## src/rtl/act_row_packer_pkg.sv

```systemverilog
// Shared widths and types for the activation row packer and its
// companions on the activation buffer write path.
package act_row_packer_pkg;

    localparam int IF_WIDTH        = 16;
    localparam int DATA_WIDTH      = 8;
    localparam int ADDR_WIDTH      = 8;
    localparam int ROW_CNT_WIDTH   = ADDR_WIDTH + 1;
    localparam int LANE_IDX_WIDTH  = $clog2(IF_WIDTH);
    localparam int ACT_INDEX_WIDTH = LANE_IDX_WIDTH;
    localparam int ROW_WIDTH       = IF_WIDTH * DATA_WIDTH;

    typedef logic [DATA_WIDTH-1:0]     act_t;
    typedef logic [IF_WIDTH-1:0]       mask_t;
    typedef logic [ROW_WIDTH-1:0]      row_t;
    typedef logic [LANE_IDX_WIDTH:0]   lane_count_t;
    typedef logic [ROW_CNT_WIDTH-1:0]  row_cnt_t;

endpackage

```

## src/rtl/act_row_packer_if.sv

```systemverilog
// Stream-in and sparse-write-out signal bundle of the activation row packer.
interface act_row_packer_if;
    import act_row_packer_pkg::*;

    logic        start;
    row_cnt_t    row_num;
    logic        in_valid;
    act_t        in_data;
    logic        in_ready;
    logic        wr_req_act_flag;
    mask_t       wr_data_act_flag;
    mask_t       wr_req_act;
    row_t        wr_data_act;
    lane_count_t row_val_num;
    logic        zero_row;
    logic        busy;
    logic        done;

    modport master (
        output start, row_num, in_valid, in_data,
        input  in_ready, wr_req_act_flag, wr_data_act_flag, wr_req_act,
               wr_data_act, row_val_num, zero_row, busy, done
    );

    modport slave (
        input  start, row_num, in_valid, in_data,
        output in_ready, wr_req_act_flag, wr_data_act_flag, wr_req_act,
               wr_data_act, row_val_num, zero_row, busy, done
    );

endinterface

```

## src/rtl/act_row_packer_row_nz_mask.sv

```systemverilog
// Nonzero-lane mask and its popcount for one packed row; purely combinational,
// shared with the weight-side packer.
module row_nz_mask
    import act_row_packer_pkg::*;
(
    input  row_t        row,
    output mask_t       mask,
    output lane_count_t count
);

    always_comb begin
        // NOTE: every output gets a default before the loop so no path leaves it unassigned, which would infer a latch.
        mask  = '0;
        count = '0;
        for (int i = 0; i < IF_WIDTH; i++) begin
            mask[i] = |row[i*DATA_WIDTH +: DATA_WIDTH];
            count   = count + {{LANE_IDX_WIDTH{1'b0}}, mask[i]};
        end
    end

endmodule

```

## src/rtl/act_row_packer.sv

```systemverilog
// Packs a dense byte stream into rows and emits one flag write plus
// per-column writes for the nonzero lanes of each row.
module act_row_packer
    import act_row_packer_pkg::*;
(
    input logic            clk,
    input logic            reset,
    act_row_packer_if.slave bus
);

    localparam logic [1:0] ST_IDLE    = 2'd0;
    localparam logic [1:0] ST_COLLECT = 2'd1;
    localparam logic [1:0] ST_EMIT    = 2'd2;
    localparam logic [1:0] ST_FIN     = 2'd3;

    logic [1:0]                state;
    logic [LANE_IDX_WIDTH-1:0] lane_cnt;
    row_cnt_t                  row_cnt;
    row_cnt_t                  row_target;
    row_t                      row_q;
    mask_t                     mask;
    lane_count_t               count;
    row_cnt_t                  row_cnt_next;
    logic                      last_lane;
    logic                      emit;

    row_nz_mask u_mask (
        .row   (row_q),
        .mask  (mask),
        .count (count)
    );

    assign row_cnt_next = row_cnt + ROW_CNT_WIDTH'(1);
    assign last_lane    = (lane_cnt == LANE_IDX_WIDTH'(IF_WIDTH - 1));
    assign emit         = (state == ST_EMIT);

    // NOTE: state registers use non-blocking assignments so every flop samples pre-edge values.
    always_ff @(posedge clk) begin
        if (reset) begin
            state      <= ST_IDLE;
            lane_cnt   <= '0;
            row_cnt    <= '0;
            row_target <= '0;
            row_q      <= '0;
        end else begin
            case (state)
                ST_IDLE: begin
                    if (bus.start) begin
                        if (bus.row_num != '0) begin
                            row_target <= bus.row_num;
                            row_cnt    <= '0;
                            lane_cnt   <= '0;
                            state      <= ST_COLLECT;
                        end else begin
                            state <= ST_FIN;
                        end
                    end
                end
                ST_COLLECT: begin
                    if (bus.in_valid) begin
                        row_q[lane_cnt*DATA_WIDTH +: DATA_WIDTH] <= bus.in_data;
                        // The lane counter wraps to 0 naturally after the last lane.
                        lane_cnt <= lane_cnt + LANE_IDX_WIDTH'(1);
                        if (last_lane) begin
                            state <= ST_EMIT;
                        end
                    end
                end
                ST_EMIT: begin
                    row_cnt <= row_cnt_next;
                    state   <= (row_cnt_next == row_target) ? ST_FIN : ST_COLLECT;
                end
                ST_FIN: begin
                    state <= ST_IDLE;
                end
                default: begin
                    state <= ST_IDLE;
                end
            endcase
        end
    end

    // Write-side outputs are decoded from state so they are quiet outside EMIT.
    assign bus.in_ready         = (state == ST_COLLECT);
    assign bus.busy             = (state == ST_COLLECT) || emit;
    assign bus.done             = (state == ST_FIN);
    assign bus.wr_req_act_flag  = emit;
    assign bus.wr_data_act_flag = emit ? mask : '0;
    assign bus.wr_req_act       = emit ? mask : '0;
    assign bus.wr_data_act      = emit ? row_q : '0;
    assign bus.row_val_num      = emit ? count : '0;
    assign bus.zero_row         = emit && (mask == '0);

endmodule
```

## src/flat_wrapper.sv

```systemverilog
// flat-port wrapper written by rule: the top's interface ports become plain ports
module act_row_packer_flat import act_row_packer_pkg::*;
  (clk, reset, bus_start, bus_row_num, bus_in_valid, bus_in_data, bus_in_ready, bus_wr_req_act_flag, bus_wr_data_act_flag, bus_wr_req_act, bus_wr_data_act, bus_row_val_num, bus_zero_row, bus_busy, bus_done);
  act_row_packer_if bus_i ();
  input logic clk;
  input logic reset;
  input wire logic [$bits(bus_i.start)-1:0] bus_start;
  input wire logic [$bits(bus_i.row_num)-1:0] bus_row_num;
  input wire logic [$bits(bus_i.in_valid)-1:0] bus_in_valid;
  input wire logic [$bits(bus_i.in_data)-1:0] bus_in_data;
  output wire logic [$bits(bus_i.in_ready)-1:0] bus_in_ready;
  output wire logic [$bits(bus_i.wr_req_act_flag)-1:0] bus_wr_req_act_flag;
  output wire logic [$bits(bus_i.wr_data_act_flag)-1:0] bus_wr_data_act_flag;
  output wire logic [$bits(bus_i.wr_req_act)-1:0] bus_wr_req_act;
  output wire logic [$bits(bus_i.wr_data_act)-1:0] bus_wr_data_act;
  output wire logic [$bits(bus_i.row_val_num)-1:0] bus_row_val_num;
  output wire logic [$bits(bus_i.zero_row)-1:0] bus_zero_row;
  output wire logic [$bits(bus_i.busy)-1:0] bus_busy;
  output wire logic [$bits(bus_i.done)-1:0] bus_done;
  assign bus_i.start = bus_start;
  assign bus_i.row_num = bus_row_num;
  assign bus_i.in_valid = bus_in_valid;
  assign bus_i.in_data = bus_in_data;
  assign bus_in_ready = bus_i.in_ready;
  assign bus_wr_req_act_flag = bus_i.wr_req_act_flag;
  assign bus_wr_data_act_flag = bus_i.wr_data_act_flag;
  assign bus_wr_req_act = bus_i.wr_req_act;
  assign bus_wr_data_act = bus_i.wr_data_act;
  assign bus_row_val_num = bus_i.row_val_num;
  assign bus_zero_row = bus_i.zero_row;
  assign bus_busy = bus_i.busy;
  assign bus_done = bus_i.done;
  act_row_packer u_core (.clk(clk), .reset(reset), .bus(bus_i));
endmodule
```

## config.mk

```make
export PLATFORM = asap7
export DESIGN_NAME = act_row_packer_flat
export DESIGN_NICKNAME = d
export VERILOG_FILES = /design/src/rtl/act_row_packer_pkg.sv /design/src/rtl/act_row_packer_if.sv /design/src/rtl/act_row_packer_row_nz_mask.sv /design/src/rtl/act_row_packer.sv /design/src/flat_wrapper.sv
export SDC_FILE = /design/constraint.sdc
export NUM_CORES = 1
export LEC_CHECK = 0
export ABC_AREA = 0
export BUFFER_PORTS_ARGS = -buffer_cell BUFx4_ASAP7_75t_R
export CAP_MARGIN = 20
export CORE_UTILIZATION = 61
export CORNER = BC
export CTS_CLUSTER_DIAMETER = 25
export DETAILED_ROUTE_END_ITERATION = 8
export PLACE_DENSITY = 0.95
export REMOVE_ABC_BUFFERS = 1
export SETUP_SLACK_MARGIN = 50.0
export SYNTH_ARGS = -nofsm -noshare
export SYNTH_HDL_FRONTEND = slang
export SYNTH_HIERARCHICAL = 1
export SYNTH_MINIMUM_KEEP_SIZE = 0
export SYNTH_SLANG_ARGS = --single-unit
export TNS_END_PERCENT = 100
```

## constraint.sdc

```tcl
# times in ps, capacitances in fF
create_clock -name clk -period 810 [get_ports clk]
set_input_delay 81 -clock clk [delete_from_list [all_inputs] [get_ports clk]]
set_output_delay 81 -clock clk [all_outputs]
set_load 5 [all_outputs]
```

* Word level (Yosys, flattened, before mapping)
Cells that the tools add are included.
W data, S select, Z words.
** Word-level totals
- Word-level logic and storage cells :: 79
- Register bits :: 152
- Output and inout bits :: 170
- Input port bits :: 21
** Operators by class
- Reductions and logical operators :: 28
- Multiplexer cells :: 17
- Shift operators :: 2
- Equality and inequality tests :: 9
- Add/subtract/negate cells :: 18
** Operators by type and width (number)
- $bwmux W128 :: 1
- $mux W128 :: 1
- $reduce_or A8 Y1 :: 16
- $shift A8 B34 Y128 const A :: 1
- $shiftx A8 B34 Y128 :: 1
- $add A5 B1 Y5 :: 11
- $neg A7 Y34 :: 1
- $mux W9 :: 2
- $pmux W9 S2 :: 1
- $logic_not A16 Y1 :: 1
- $mux W16 :: 1
- $mux W4 :: 3
- $mux W2 :: 5
- $add A9 B1 Y9 const B :: 1
- $eq A9 B9 Y1 :: 1
- $reduce_and A3 Y1 :: 3
- $reduce_bool A9 Y1 :: 1
- $pmux W2 S4 :: 1
- $pmux W4 S2 :: 1
- $add A4 B1 Y5 :: 1
- $mux W5 :: 1
- $add A3 B1 Y4 :: 1
- $add A4 B1 Y4 const B :: 1
- $eq A2 B2 Y1 const B :: 2
- 12 further kinds :: 15

* Depth between registers and ports, before layout
Gate-level depths: netlist (run 1).
- Word-level depth :: 17
- Gate-level depth with buffers :: 17
- Gate-level depth less buffers :: 17

* Hierarchy
Netlist (run 1), hierarchy kept.
** Modules (own cells, without submodules)
- act_row_packer :: times used 1, cells an instance 1020, area an instance 119.629 µm², seq. area each 44.323 µm²
- row_nz_mask :: times used 1, cells an instance 78, area an instance 8.398 µm², seq. area each 0.000 µm²

* Worst setup path before layout (run 1)
OpenSTA, ideal clock, no wires.
- Path type :: flip-flop to output port
- Start :: register u_core.row_q[13]
- End :: output bus_row_val_num[2]
- Data required time :: 729.0 ps
- Stages on the path, launching flop included :: 16
- Path slack :: 254.5 ps
- Path buffers :: 0
- Arrival time :: 474.5 ps
- Path through :: DFFHQNx1 > INVx1 > OR4x1 > OR5x1 > FAx1 > FAx1 > INVx1 > FAx1 > FAx1 > INVx1 > OA21x2 > INVx1 > FAx1 > XOR2x2 > XNOR2x2 > AND3x1
** On the way
- Cells in the longest elaborated chain, start to end :: 17
** RTL lines
- start, declared :: line act_row_packer.sv:20 : row_t row_q;
- start signal, assigned by index :: line act_row_packer.sv:61 : row_q[lane_cnt*DATA_WIDTH +: DATA_WIDTH] <= bus.in_data;
- $reduce_or A8 Y1 :: line act_row_packer_row_nz_mask.sv:16 : mask[i] = |row[i*DATA_WIDTH +: DATA_WIDTH];
- named net u_core.mask[1] :: line act_row_packer.sv:21 : mask_t mask;
- $add A1 B1 Y2 :: line act_row_packer_row_nz_mask.sv:17 : count = count + {{LANE_IDX_WIDTH{1'b0}}, mask[i]};
- $add A2 B1 Y3 :: line act_row_packer_row_nz_mask.sv:17
- $add A3 B1 Y4 :: line act_row_packer_row_nz_mask.sv:17
- $add A4 B1 Y5 :: line act_row_packer_row_nz_mask.sv:17
- $add A5 B1 Y5 (11 in a row) :: line act_row_packer_row_nz_mask.sv:17
- named net u_core.count[2] :: line act_row_packer.sv:22 : lane_count_t count;
- $mux W5 :: line act_row_packer.sv:91 : assign bus.row_val_num = emit ? count : '0;
- end, declared :: line flat_wrapper.sv:16 : output wire logic [$bits(bus_i.row_val_num)-1:0] bus_row_val_num;
The timed path passes the listed nets, and every way through them passes these cells.

* Worst setup path after layout (run 1)
Same ends and word-level chain as after synthesis.

==> results.cfg, run 1 <==
[sta]
clock_skew_ps = 3.35
setup-tns-final_ps = 0
max_freq_ghz = 1.51
rsz0062_at_grt = false
period_share = 0.819
relSlewSlack = 0.346
worstMarginPinSlew_ps = 209
finalHoldViolCount = 0
setup_violations = 0
maxSlewViolCount = 0
fin_crit_ps = 663

[global_routing]
overflow = 0
first_global_vias = 9096
grt_max_degree = 114
grt_pass1_wl_mm = 4.48
track_usage = 0.127

[floorplan]
core_um2 = 206
pin_count = 191
die_w_um = 16.5
start_util = 0.621
die_h_um = 16.5
dieArea_um2 = 272
num_rows = 53

[critical_path]
crit_path_cell_trace = INVx1 > OR4x1 > OR5x1 > FAx1 > FAx1 > INVx1 > FAx1 > FAx1 > INVx1 > OA21x2 > INVx1 > FAx1 > XOR2x2 > XNOR2x2 > AND3x1 > BUFx4
startpoint = u_core/row_q[13]
slowest_delay_ps = 69
cp_common_cell = FAx1
cp_top_family = adder cells
r2r-end = u_core/row_q[29]
r2r_cells = 5
crit_fanout = 4
crit_required_ps = 729
r2r_slack_ps = 466
critPathCaptureType = primary output
crit_path_start_kind = flip-flop
critPathKind = reg2out
r2r_start = u_core/state[0]
worst_ep_arrival_time_ps = 582
crit_slowest_cell = FAx1
crit_buf_inv = 5

[clock_tree]
cts_buffers = 17
cts_setup_buffers = 0
clk_pin_slew_worst_paths_ps = 13
cts.path.max_buffers = 2
clock-sinks = 152
cts_hold_buf = 0
clock_latency_ps = 61
cts_htree_levels = 4
cts_resized = 0
clockRootBuffer = BUFx4
tritoncts = built

[run_status]
outcome = completed

[power_and_ir_drop]
switchingPower_w = 0.000165
seqPwrFrac = 0.446
internal_power_w = 0.000504
p_leak_nw = 107
p_clk_frac = 0.448
p_per_area_nw_per_um2 = 4510
p_sw_frac = 0.247
ir_drop_v = 0.00212
combPwrFrac = 0.107

[logic_synthesis]
ys_warn_count = 34
ys_seq_elements = 152
avgSynthCellArea_um2 = 0.117
synthCells = 1098
netlist_area_um2 = 128
yosysSeqAreaShare = 0.346
ys_types = 39

[cells_and_area]
syn2layout_area_growth_pct = 15.9
final_cell_mix = BUFx4 (191), INVx1 (170), AND3x1 (170)
design_area_um2 = 148
drive_gt1_frac = 0.354
final_common_cell = BUFx4
postLayoutCoreUtil = 0.719
nNetsFinal = 1238
antenna_cells = 0

[routing]
drt_iter0_drc = 371
wl_per_cell_um = 2.18
viasPerCell = 7.58
drc_errors = 0
drt_first_pass_iters = 4
antenna_left = 0
num_vias = 10000
routed_wl_mm = 2.89

[hold_path]
holdPathStages = 2
min_to = u_core/row_target[7]
hold_class = in2reg
min_from = bus_row_num[7]

[placement]
io_buffer_count = 190
place_area_um2 = 142
dp_hpwl_mm = 2.04
gp_congestion = 0.576

[job]
maxCapViolCount = 0
[final cells by class]
class / count / area (um2)
multi-input cells: 668 / 67.6
fillers: 961 / 57.9
flip-flops and latches: 152 / 44.4
repair buffers: 194 / 20.0
inverters: 175 / 7.76
clock buffers: 27 / 5.48
well taps: 106 / 3.09
clock inverters: 3 / 0.219
[per-stage QoR]
step                std cells  worst slack, ps  total power, W  hold WS, ps
floorplan                 995              255        0.000358         47.1
global placement         1294              227        0.000376         47.8
detailed placement       1294              213        0.000377         47.8
CTS                      1324              146        0.000668         43.5
global route             1325              122        0.000681         41.1
finish                   1325              147        0.000670         44.6
[metal layers]
metal  track usage  part of all wire  wire (um)
M5          0.0371             0.038        111
M7               0                 0          0
M2           0.289              0.33        959
M3           0.255              0.50       1440
M4          0.0400              0.13        378
M6               0                 0          0
[worst register-to-register path: stages, from the launching register on]
cell and delay [ps]:
DFFHQNx3 99, INVx1 67, NAND2x1 44, OR5x1 79, NAND2x1 23, OA211x2 22
[logic make-up after synthesis]
| family | share of synthesized area |
|---|---|
| compound gates | 0.164 |
| xor+xnor | 0.0252 |
| fa+ha+maj | 0.0164 |
| buf+inv | 0.126 |
| flops | 0.346 |
| simple gates | 0.322 |
[worst max-delay path by stage]
stage,to,slack (ps),depth (start not counted)
floorplan,bus_row_val_num[2],255,15
global placement,bus_row_val_num[2],227,18
detailed placement,bus_row_val_num[2],213,18
CTS,bus_row_val_num[2],146,16
global route,bus_row_val_num[2],122,16
finish,bus_row_val_num[2],147,16
[sequential cells by signal, indices dropped and copies added (netlist names)]
signal / cells
u_core/row_cnt: 9
u_core/row_q: 128
u_core/row_target: 9
u_core/state: 2
u_core/lane_cnt: 4
[synth_stat cells (all sizes together)]
| cell type | count | area (um2) |
|---|---|---|
| XNOR2 | 17 | 2.74 |
| NAND3 | 2 | 0.321 |
| DFFHQN | 152 | 44.3 |
| AOI211 | 3 | 0.525 |
| OR4 | 29 | 2.96 |
| OR3 | 34 | 3.00 |
| AOI21 | 19 | 2.22 |
| AND2 | 23 | 2.01 |
| OA21 | 42 | 4.29 |
| OA31 | 1 | 0.219 |
| FA | 9 | 1.84 |
| OA211 | 96 | 11.2 |
| NAND2 | 115 | 10.1 |
| BUF | 103 | 8.41 |
| OR2 | 13 | 1.14 |
| AO22 | 3 | 0.394 |
| AND3 | 171 | 15.0 |
| NOR3 | 1 | 0.160 |
| AO21 | 16 | 1.40 |
| OR5 | 20 | 2.33 |
| AND4 | 2 | 0.204 |
| INV | 175 | 7.73 |
| XOR2 | 3 | 0.481 |
| NOR2 | 38 | 3.32 |
| AO221 | 3 | 0.437 |
| AND5 | 3 | 0.700 |
| OAI21 | 2 | 0.233 |
| MAJ | 2 | 0.262 |
| AOI22 | 1 | 0.146 |
[power groups by stage]
stage	sequential (W)	clock [W]	combinational, W
floorplan	0.000309	0	0.0000498
global placement	0.000307	0	0.0000690
detailed placement	0.000307	0	0.0000700
CTS	0.000299	0.000299	0.0000703
global route	0.000299	0.000308	0.0000740
finish	0.000298	0.000300	0.0000715
(Power assumes the default switching activity.)
==> inputs of run 2 (changes only) <==
CORE_UTILIZATION = 51   (was 61)
PLACE_DENSITY = 0.85   (was 0.95)
clock period = 600 ps   (was 810 ps; I/O delays follow)
==> run 2 against run 1 <==
  * Global-route usage shrank 1.8 points
  * Sequential share of layout area down 0.59 points
  * Sequential power grew 34%
  * Clock-buffer cell count increased by 1
  * Critical endpoint unchanged
  * Highest routed layer unchanged
==> results.cfg, run 2 (synthesis gave the netlist of run 1 again) <==
[routing]
num_vias = 10100
drt_first_pass_iters = 4
viasPerCell = 7.46
drt_iter0_drc = 329
routed_wl_mm = 2.97
wl_m3_mm = 1.46
wl_per_cell_um = 2.19
drc_errors = 0
route.m4.wl_um = 328
antenna_left = 0
drt-m2-wl_mm = 1.07

[placement]
io_buffer_count = 190
pre_cts_slack_ps = 27.3
place_inst = 1306
dp_hpwl_mm = 2.10
gp_congestion = 0.606

[cells_and_area]
final_common_cell = BUFx4
fillers = 1252
reg_top3 = u_core/row_q x128, u_core/row_cnt x9, u_core/row_target x9
drive_gt1_frac = 0.367
syn2layout_area_growth_pct = 18.3
instances_no_fill = 1358
largest_register_ffs = 128
nNetsFinal = 1260
final_cell_mix = BUFx4 (186), AND3x1 (170), INVx1 (168)
largest_register = u_core/row_q
antenna_cells = 0

[critical_path]
crit_path_cell_trace = INVx1 > OR4x1 > OR5x1 > INVx1 > FAx1 > INVx1 > FAx1 > INVx1 > FAx1 > FAx1 > INVx1 > OA21x2 > INVx2 > FAx1 > XOR2x2 > XNOR2x2 > AND3x1 > BUFx6f
crit_path_start_kind = flip-flop
endpoint = bus_row_val_num[2]
crit_buf_inv = 7
critPathCaptureType = primary output
crit_required_ps = 540
r2r_cells = 5
crit_fanout = 3
critPathKind = reg2out
cp_top_family = adder cells
path_depth = 18
r2r_start = u_core/state[0]
crit_slowest_cell = FAx1
slowest_delay_ps = 59
startpoint = u_core/row_q[60]
worst_ep_arrival_time_ps = 538
r2r_slack_ps = 295
r2r-end = u_core/row_q[30]

[sta]
max_freq_ghz = 1.67
setup_violations = 0
setup-tns-final_ps = 0
rsz0062_at_grt = true
worstMarginPinSlew_ps = 143
period_share = 0.997
finalWorstSetupSlack_ps = 1.97
maxSlewViolCount = 0
relSlewSlack = 0.553
fin_crit_ps = 598
finalHoldViolCount = 0
clock_skew_ps = 2.89

[hold_path]
hold_class = in2reg

[floorplan]
start_util = 0.518
pin_count = 191
num_rows = 58
dieArea_um2 = 318
core_um2 = 247
die_h_um = 17.8
die_w_um = 17.8

[clock_tree]
tritoncts = built
cts_htree_levels = 4
cts_hold_buf = 0
cts_buffers = 17
clock_latency_ps = 61
clockRootBuffer = BUFx4
clk_pin_slew_worst_paths_ps = 12
cts.path.max_buffers = 2
clock-sinks = 152

[run_status]
outcome = completed

[global_routing]
first_global_vias = 9096
track_usage = 0.109
overflow = 0
grt_max_degree = 65
grt_pass1_wl_mm = 4.60

[power_and_ir_drop]
p_leak_nw = 111
ir_drop_v = 0.00241
p_per_area_nw_per_um2 = 6020

[job]
maxCapViolCount = 0
run 2: per-layer routing:
| layer | part of all wire | up-vias | track usage |
|---|---|---|---|
| M6 | 0 | 0 | 0 |
| M4 | 0.11 | 134 | 0.0335 |
| M7 | 0 | - | 0.000882 |
| M1 | - | 3908 | - |
| M2 | 0.36 | 5385 | 0.253 |
| M5 | 0.038 | 0 | 0.0327 |
| M3 | 0.49 | 709 | 0.216 |
run 2: layout make-up:
| class | count | area (um2) | share of cell area |
|---|---|---|---|
| Clock buffer | 28 | 5.47 | 0.0361 |
| Clock inverter | 3 | 0.219 | 0.00144 |
| Inverter | 175 | 7.79 | 0.0514 |
| Multi-Input combinational cell | 668 | 67.6 | 0.446 |
| Sequential cell | 152 | 44.4 | 0.293 |
| Tap cell | 116 | 3.38 | 0.0223 |
| Timing Repair Buffer | 216 | 22.6 | 0.150 |
run 2: timing repair:
| action | 4_1_cts | 5_1_grt |
|---|---|---|
| resized for setup | 9 | 4 |
| setup endpoints to repair | 5 | 5 |
| cloned | 0 | 0 |
| setup buffers | 18 | 3 |
| pin swaps | 21 | 4 |
run 2: where the power goes:
| group | total [W] | internal, W | switching (W) | leakage [nW] |
|---|---|---|---|---|
| sequential | 0.000399 | 0.000390 | 0.00000915 | 25.1 |
| combinational | 0.000109 | 0.0000422 | 0.0000664 | 80.1 |
| clock | 0.000403 | 0.000254 | 0.000149 | 5.30 |
| total | 0.000911 | 0.000686 | 0.000225 | 111 |
run 2: how the worst min path moves through the flow:
stage | depth (start not counted) | startpoint | end
3_5_place_dp | 2 | u_core/row_q[61] | u_core/row_q[61]
4_1_cts | 2 | bus_row_num[6] | u_core/row_target[6]
6_report | 2 | bus_row_num[6] | u_core/row_target[6]
3_3_place_gp | 2 | u_core/row_q[63] | u_core/row_q[63]
5_1_grt | 2 | bus_row_num[6] | u_core/row_target[6]
2_1_floorplan | 2 | u_core/row_q[56] | u_core/row_q[56]
run 2: worst reg2reg max path, stage delays in order (launching register included):
cell	delay (ps)
DFFHQNx3	85
INVx1	43
NAND2x1	40
OR5x1	79
NAND2x1	28
OA211x2	22
run 2: metrics by stage:
stage	util	power [W]	hold WS, ps	instance area [um2]
finish	0.613	0.000911	23.4	151
global route	0.613	0.000927	19.5	151
CTS	0.612	0.000908	21.9	151
detailed placement	0.581	0.000513	48.2	144
global placement	0.578	0.000508	47.8	143
floorplan	-	0.000484	47.1	120
==> inputs of run 3 (changes only) <==
CELL_PAD_IN_SITES_DETAIL_PLACEMENT = 0   (was default)
CELL_PAD_IN_SITES_GLOBAL_PLACEMENT = 2   (was default)
CORE_UTILIZATION = 32   (was 51)
PLACE_DENSITY = 0.86   (was 0.85)
==> run 3 against run 2 <==
  * Utilization decreased by 23 points
  * Sequential share of layout area about the same
  * Hold slack got worse by 3.0 ps
  * Die area increased by 52%
  * Setup slack improved by 1.6 ps
  * Critical path depth unchanged
  * Critical path type unchanged
==> results.cfg, run 3 (synthesis gave the netlist of run 1 again) <==
[power_and_ir_drop]
seqPwrFrac = 0.431
ir_drop_v = 0.00356
combPwrFrac = 0.114
switchingPower_w = 0.000253
p_leak_nw = 109
p_sw_frac = 0.274
internal_power_w = 0.000670
p_per_area_nw_per_um2 = 6100
finalPower_w = 0.000923
p_clk_frac = 0.455

[routing]
routed_wl_mm = 3.31
antenna_left = 0
drt_first_pass_iters = 4
num_vias = 9938
viasPerCell = 7.20
wl_per_cell_um = 2.39
drt_iter0_drc = 267
drc_errors = 0

[placement]
gp_congestion = 0.533
dp_hpwl_mm = 2.36
place_inst = 1335
io_buffer_count = 190
pre_cts_slack_ps = 30.1

[floorplan]
dieArea_um2 = 484
die_h_um = 22.0
start_util = 0.326
core_um2 = 393
num_rows = 73
die_w_um = 22.0
pin_count = 191

[global_routing]
grt_pass1_wl_mm = 4.98
overflow = 0
grt_max_degree = 126
first_global_vias = 9131
track_usage = 0.0815

[cells_and_area]
seqCellArea_um2 = 44.4
drive_gt1_frac = 0.363
antenna_cells = 0
final_common_cell = BUFx4
largest_register_ffs = 128
multiInputGateArea_um2 = 67.6
syn2layout_area_growth_pct = 18.3
reg_top3 = u_core/row_q x128, u_core/row_cnt x9, u_core/row_target x9
final_cell_mix = BUFx4 (186), AND3x1 (170), INVx1 (169)
instances_no_fill = 1381
fillers = 1983
nNetsFinal = 1252
largest_register = u_core/row_q

[critical_path]
critPathKind = reg2out
crit_fanout = 3
worst_ep_arrival_time_ps = 536
r2r_slack_ps = 249
crit_path_start_kind = flip-flop
crit_required_ps = 540
critPathCaptureType = primary output

[sta]
finalHoldViolCount = 0
worstMarginPinSlew_ps = 255
setup-tns-final_ps = 0
rsz0062_at_grt = true
relSlewSlack = 0.202
clock_skew_ps = 4.44
period_share = 0.994
maxSlewViolCount = 0
fin_crit_ps = 596
finalWorstSetupSlack_ps = 3.56
max_freq_ghz = 1.68
setup_violations = 0
whs_ps = 20.4

[clock_tree]
tritoncts = built
clk_pin_slew_worst_paths_ps = 17
cts_htree_levels = 4
cts.path.max_buffers = 2
clock-sinks = 152
cts_hold_buf = 0
clock_latency_ps = 63
cts_buffers = 17
clockRootBuffer = BUFx4

[run_status]
outcome = completed

[job]
maxCapViolCount = 0

[hold_path]
hold_class = in2reg
==> run 3: timing repair <==
action / CTS / global route
endpoints found under the hold margin: 0 / 0
setup endpoints to repair: 5 / 5
resized for setup: 9 / 2
setup buffers: 12 / 1
pin swaps: 21 / 6
==> run 3: final timing paths <==
kind                     from                    to  cells after the start
min            bus_row_num[0]  u_core/row_target[0]                      2
min reg2reg  u_core/row_q[61]      u_core/row_q[61]                      2
max reg2reg   u_core/state[0]      u_core/row_q[95]                      5
max          u_core/row_q[45]    bus_row_val_num[2]                     18
==> run 3: layout make-up <==
class	count	share of cell area
multi-input cells	668	0.446
flip-flops and latches	152	0.293
repair buffers	208	0.142
inverters	175	0.0513
clock buffers	21	0.0317
well taps	146	0.0281
clock inverters	11	0.00780
==> run 3: routing by layer <==
layer | global-route usage | wire (um) | vias to the layer above
M7 | 0 | 0 | -
M6 | 0 | 0 | 0
M5 | 0.0212 | 101 | 0
M4 | 0.0227 | 247 | 118
M3 | 0.158 | 1550 | 554
M2 | 0.196 | 1410 | 5374
M1 | - | - | 3892
==> run 3: through the flow <==
stage | utilization | instance area, um2
floorplan | - | 120
global placement | 0.366 | 144
detailed placement | 0.366 | 144
CTS | 0.384 | 151
global route | 0.386 | 151
finish | 0.386 | 151
==> run 3: power groups by stage <==
stage	clock network, W	logic [W]	registers, W
finish	0.000420	0.000105	0.000398
global route	0.000435	0.000110	0.000398
CTS	0.000425	0.000104	0.000398
detailed placement	0	0.000101	0.000411
global placement	0	0.000101	0.000411
floorplan	0	0.0000672	0.000417
==> run 3: critical path: stages, from the launching register on <==
cell and delay [ps]:
DFFHQNx1 41, INVx1 10, OR4x1 26, OR5x1 34, INVx1 15, FAx1 37, INVx1 14, FAx1 40
INVx1 16, FAx1 43, FAx1 56, INVx1 10, OA21x2 19, INVx2 7, FAx1 17, XOR2x2 30
XNOR2x2 20, AND3x1 20, BUFx6f 15
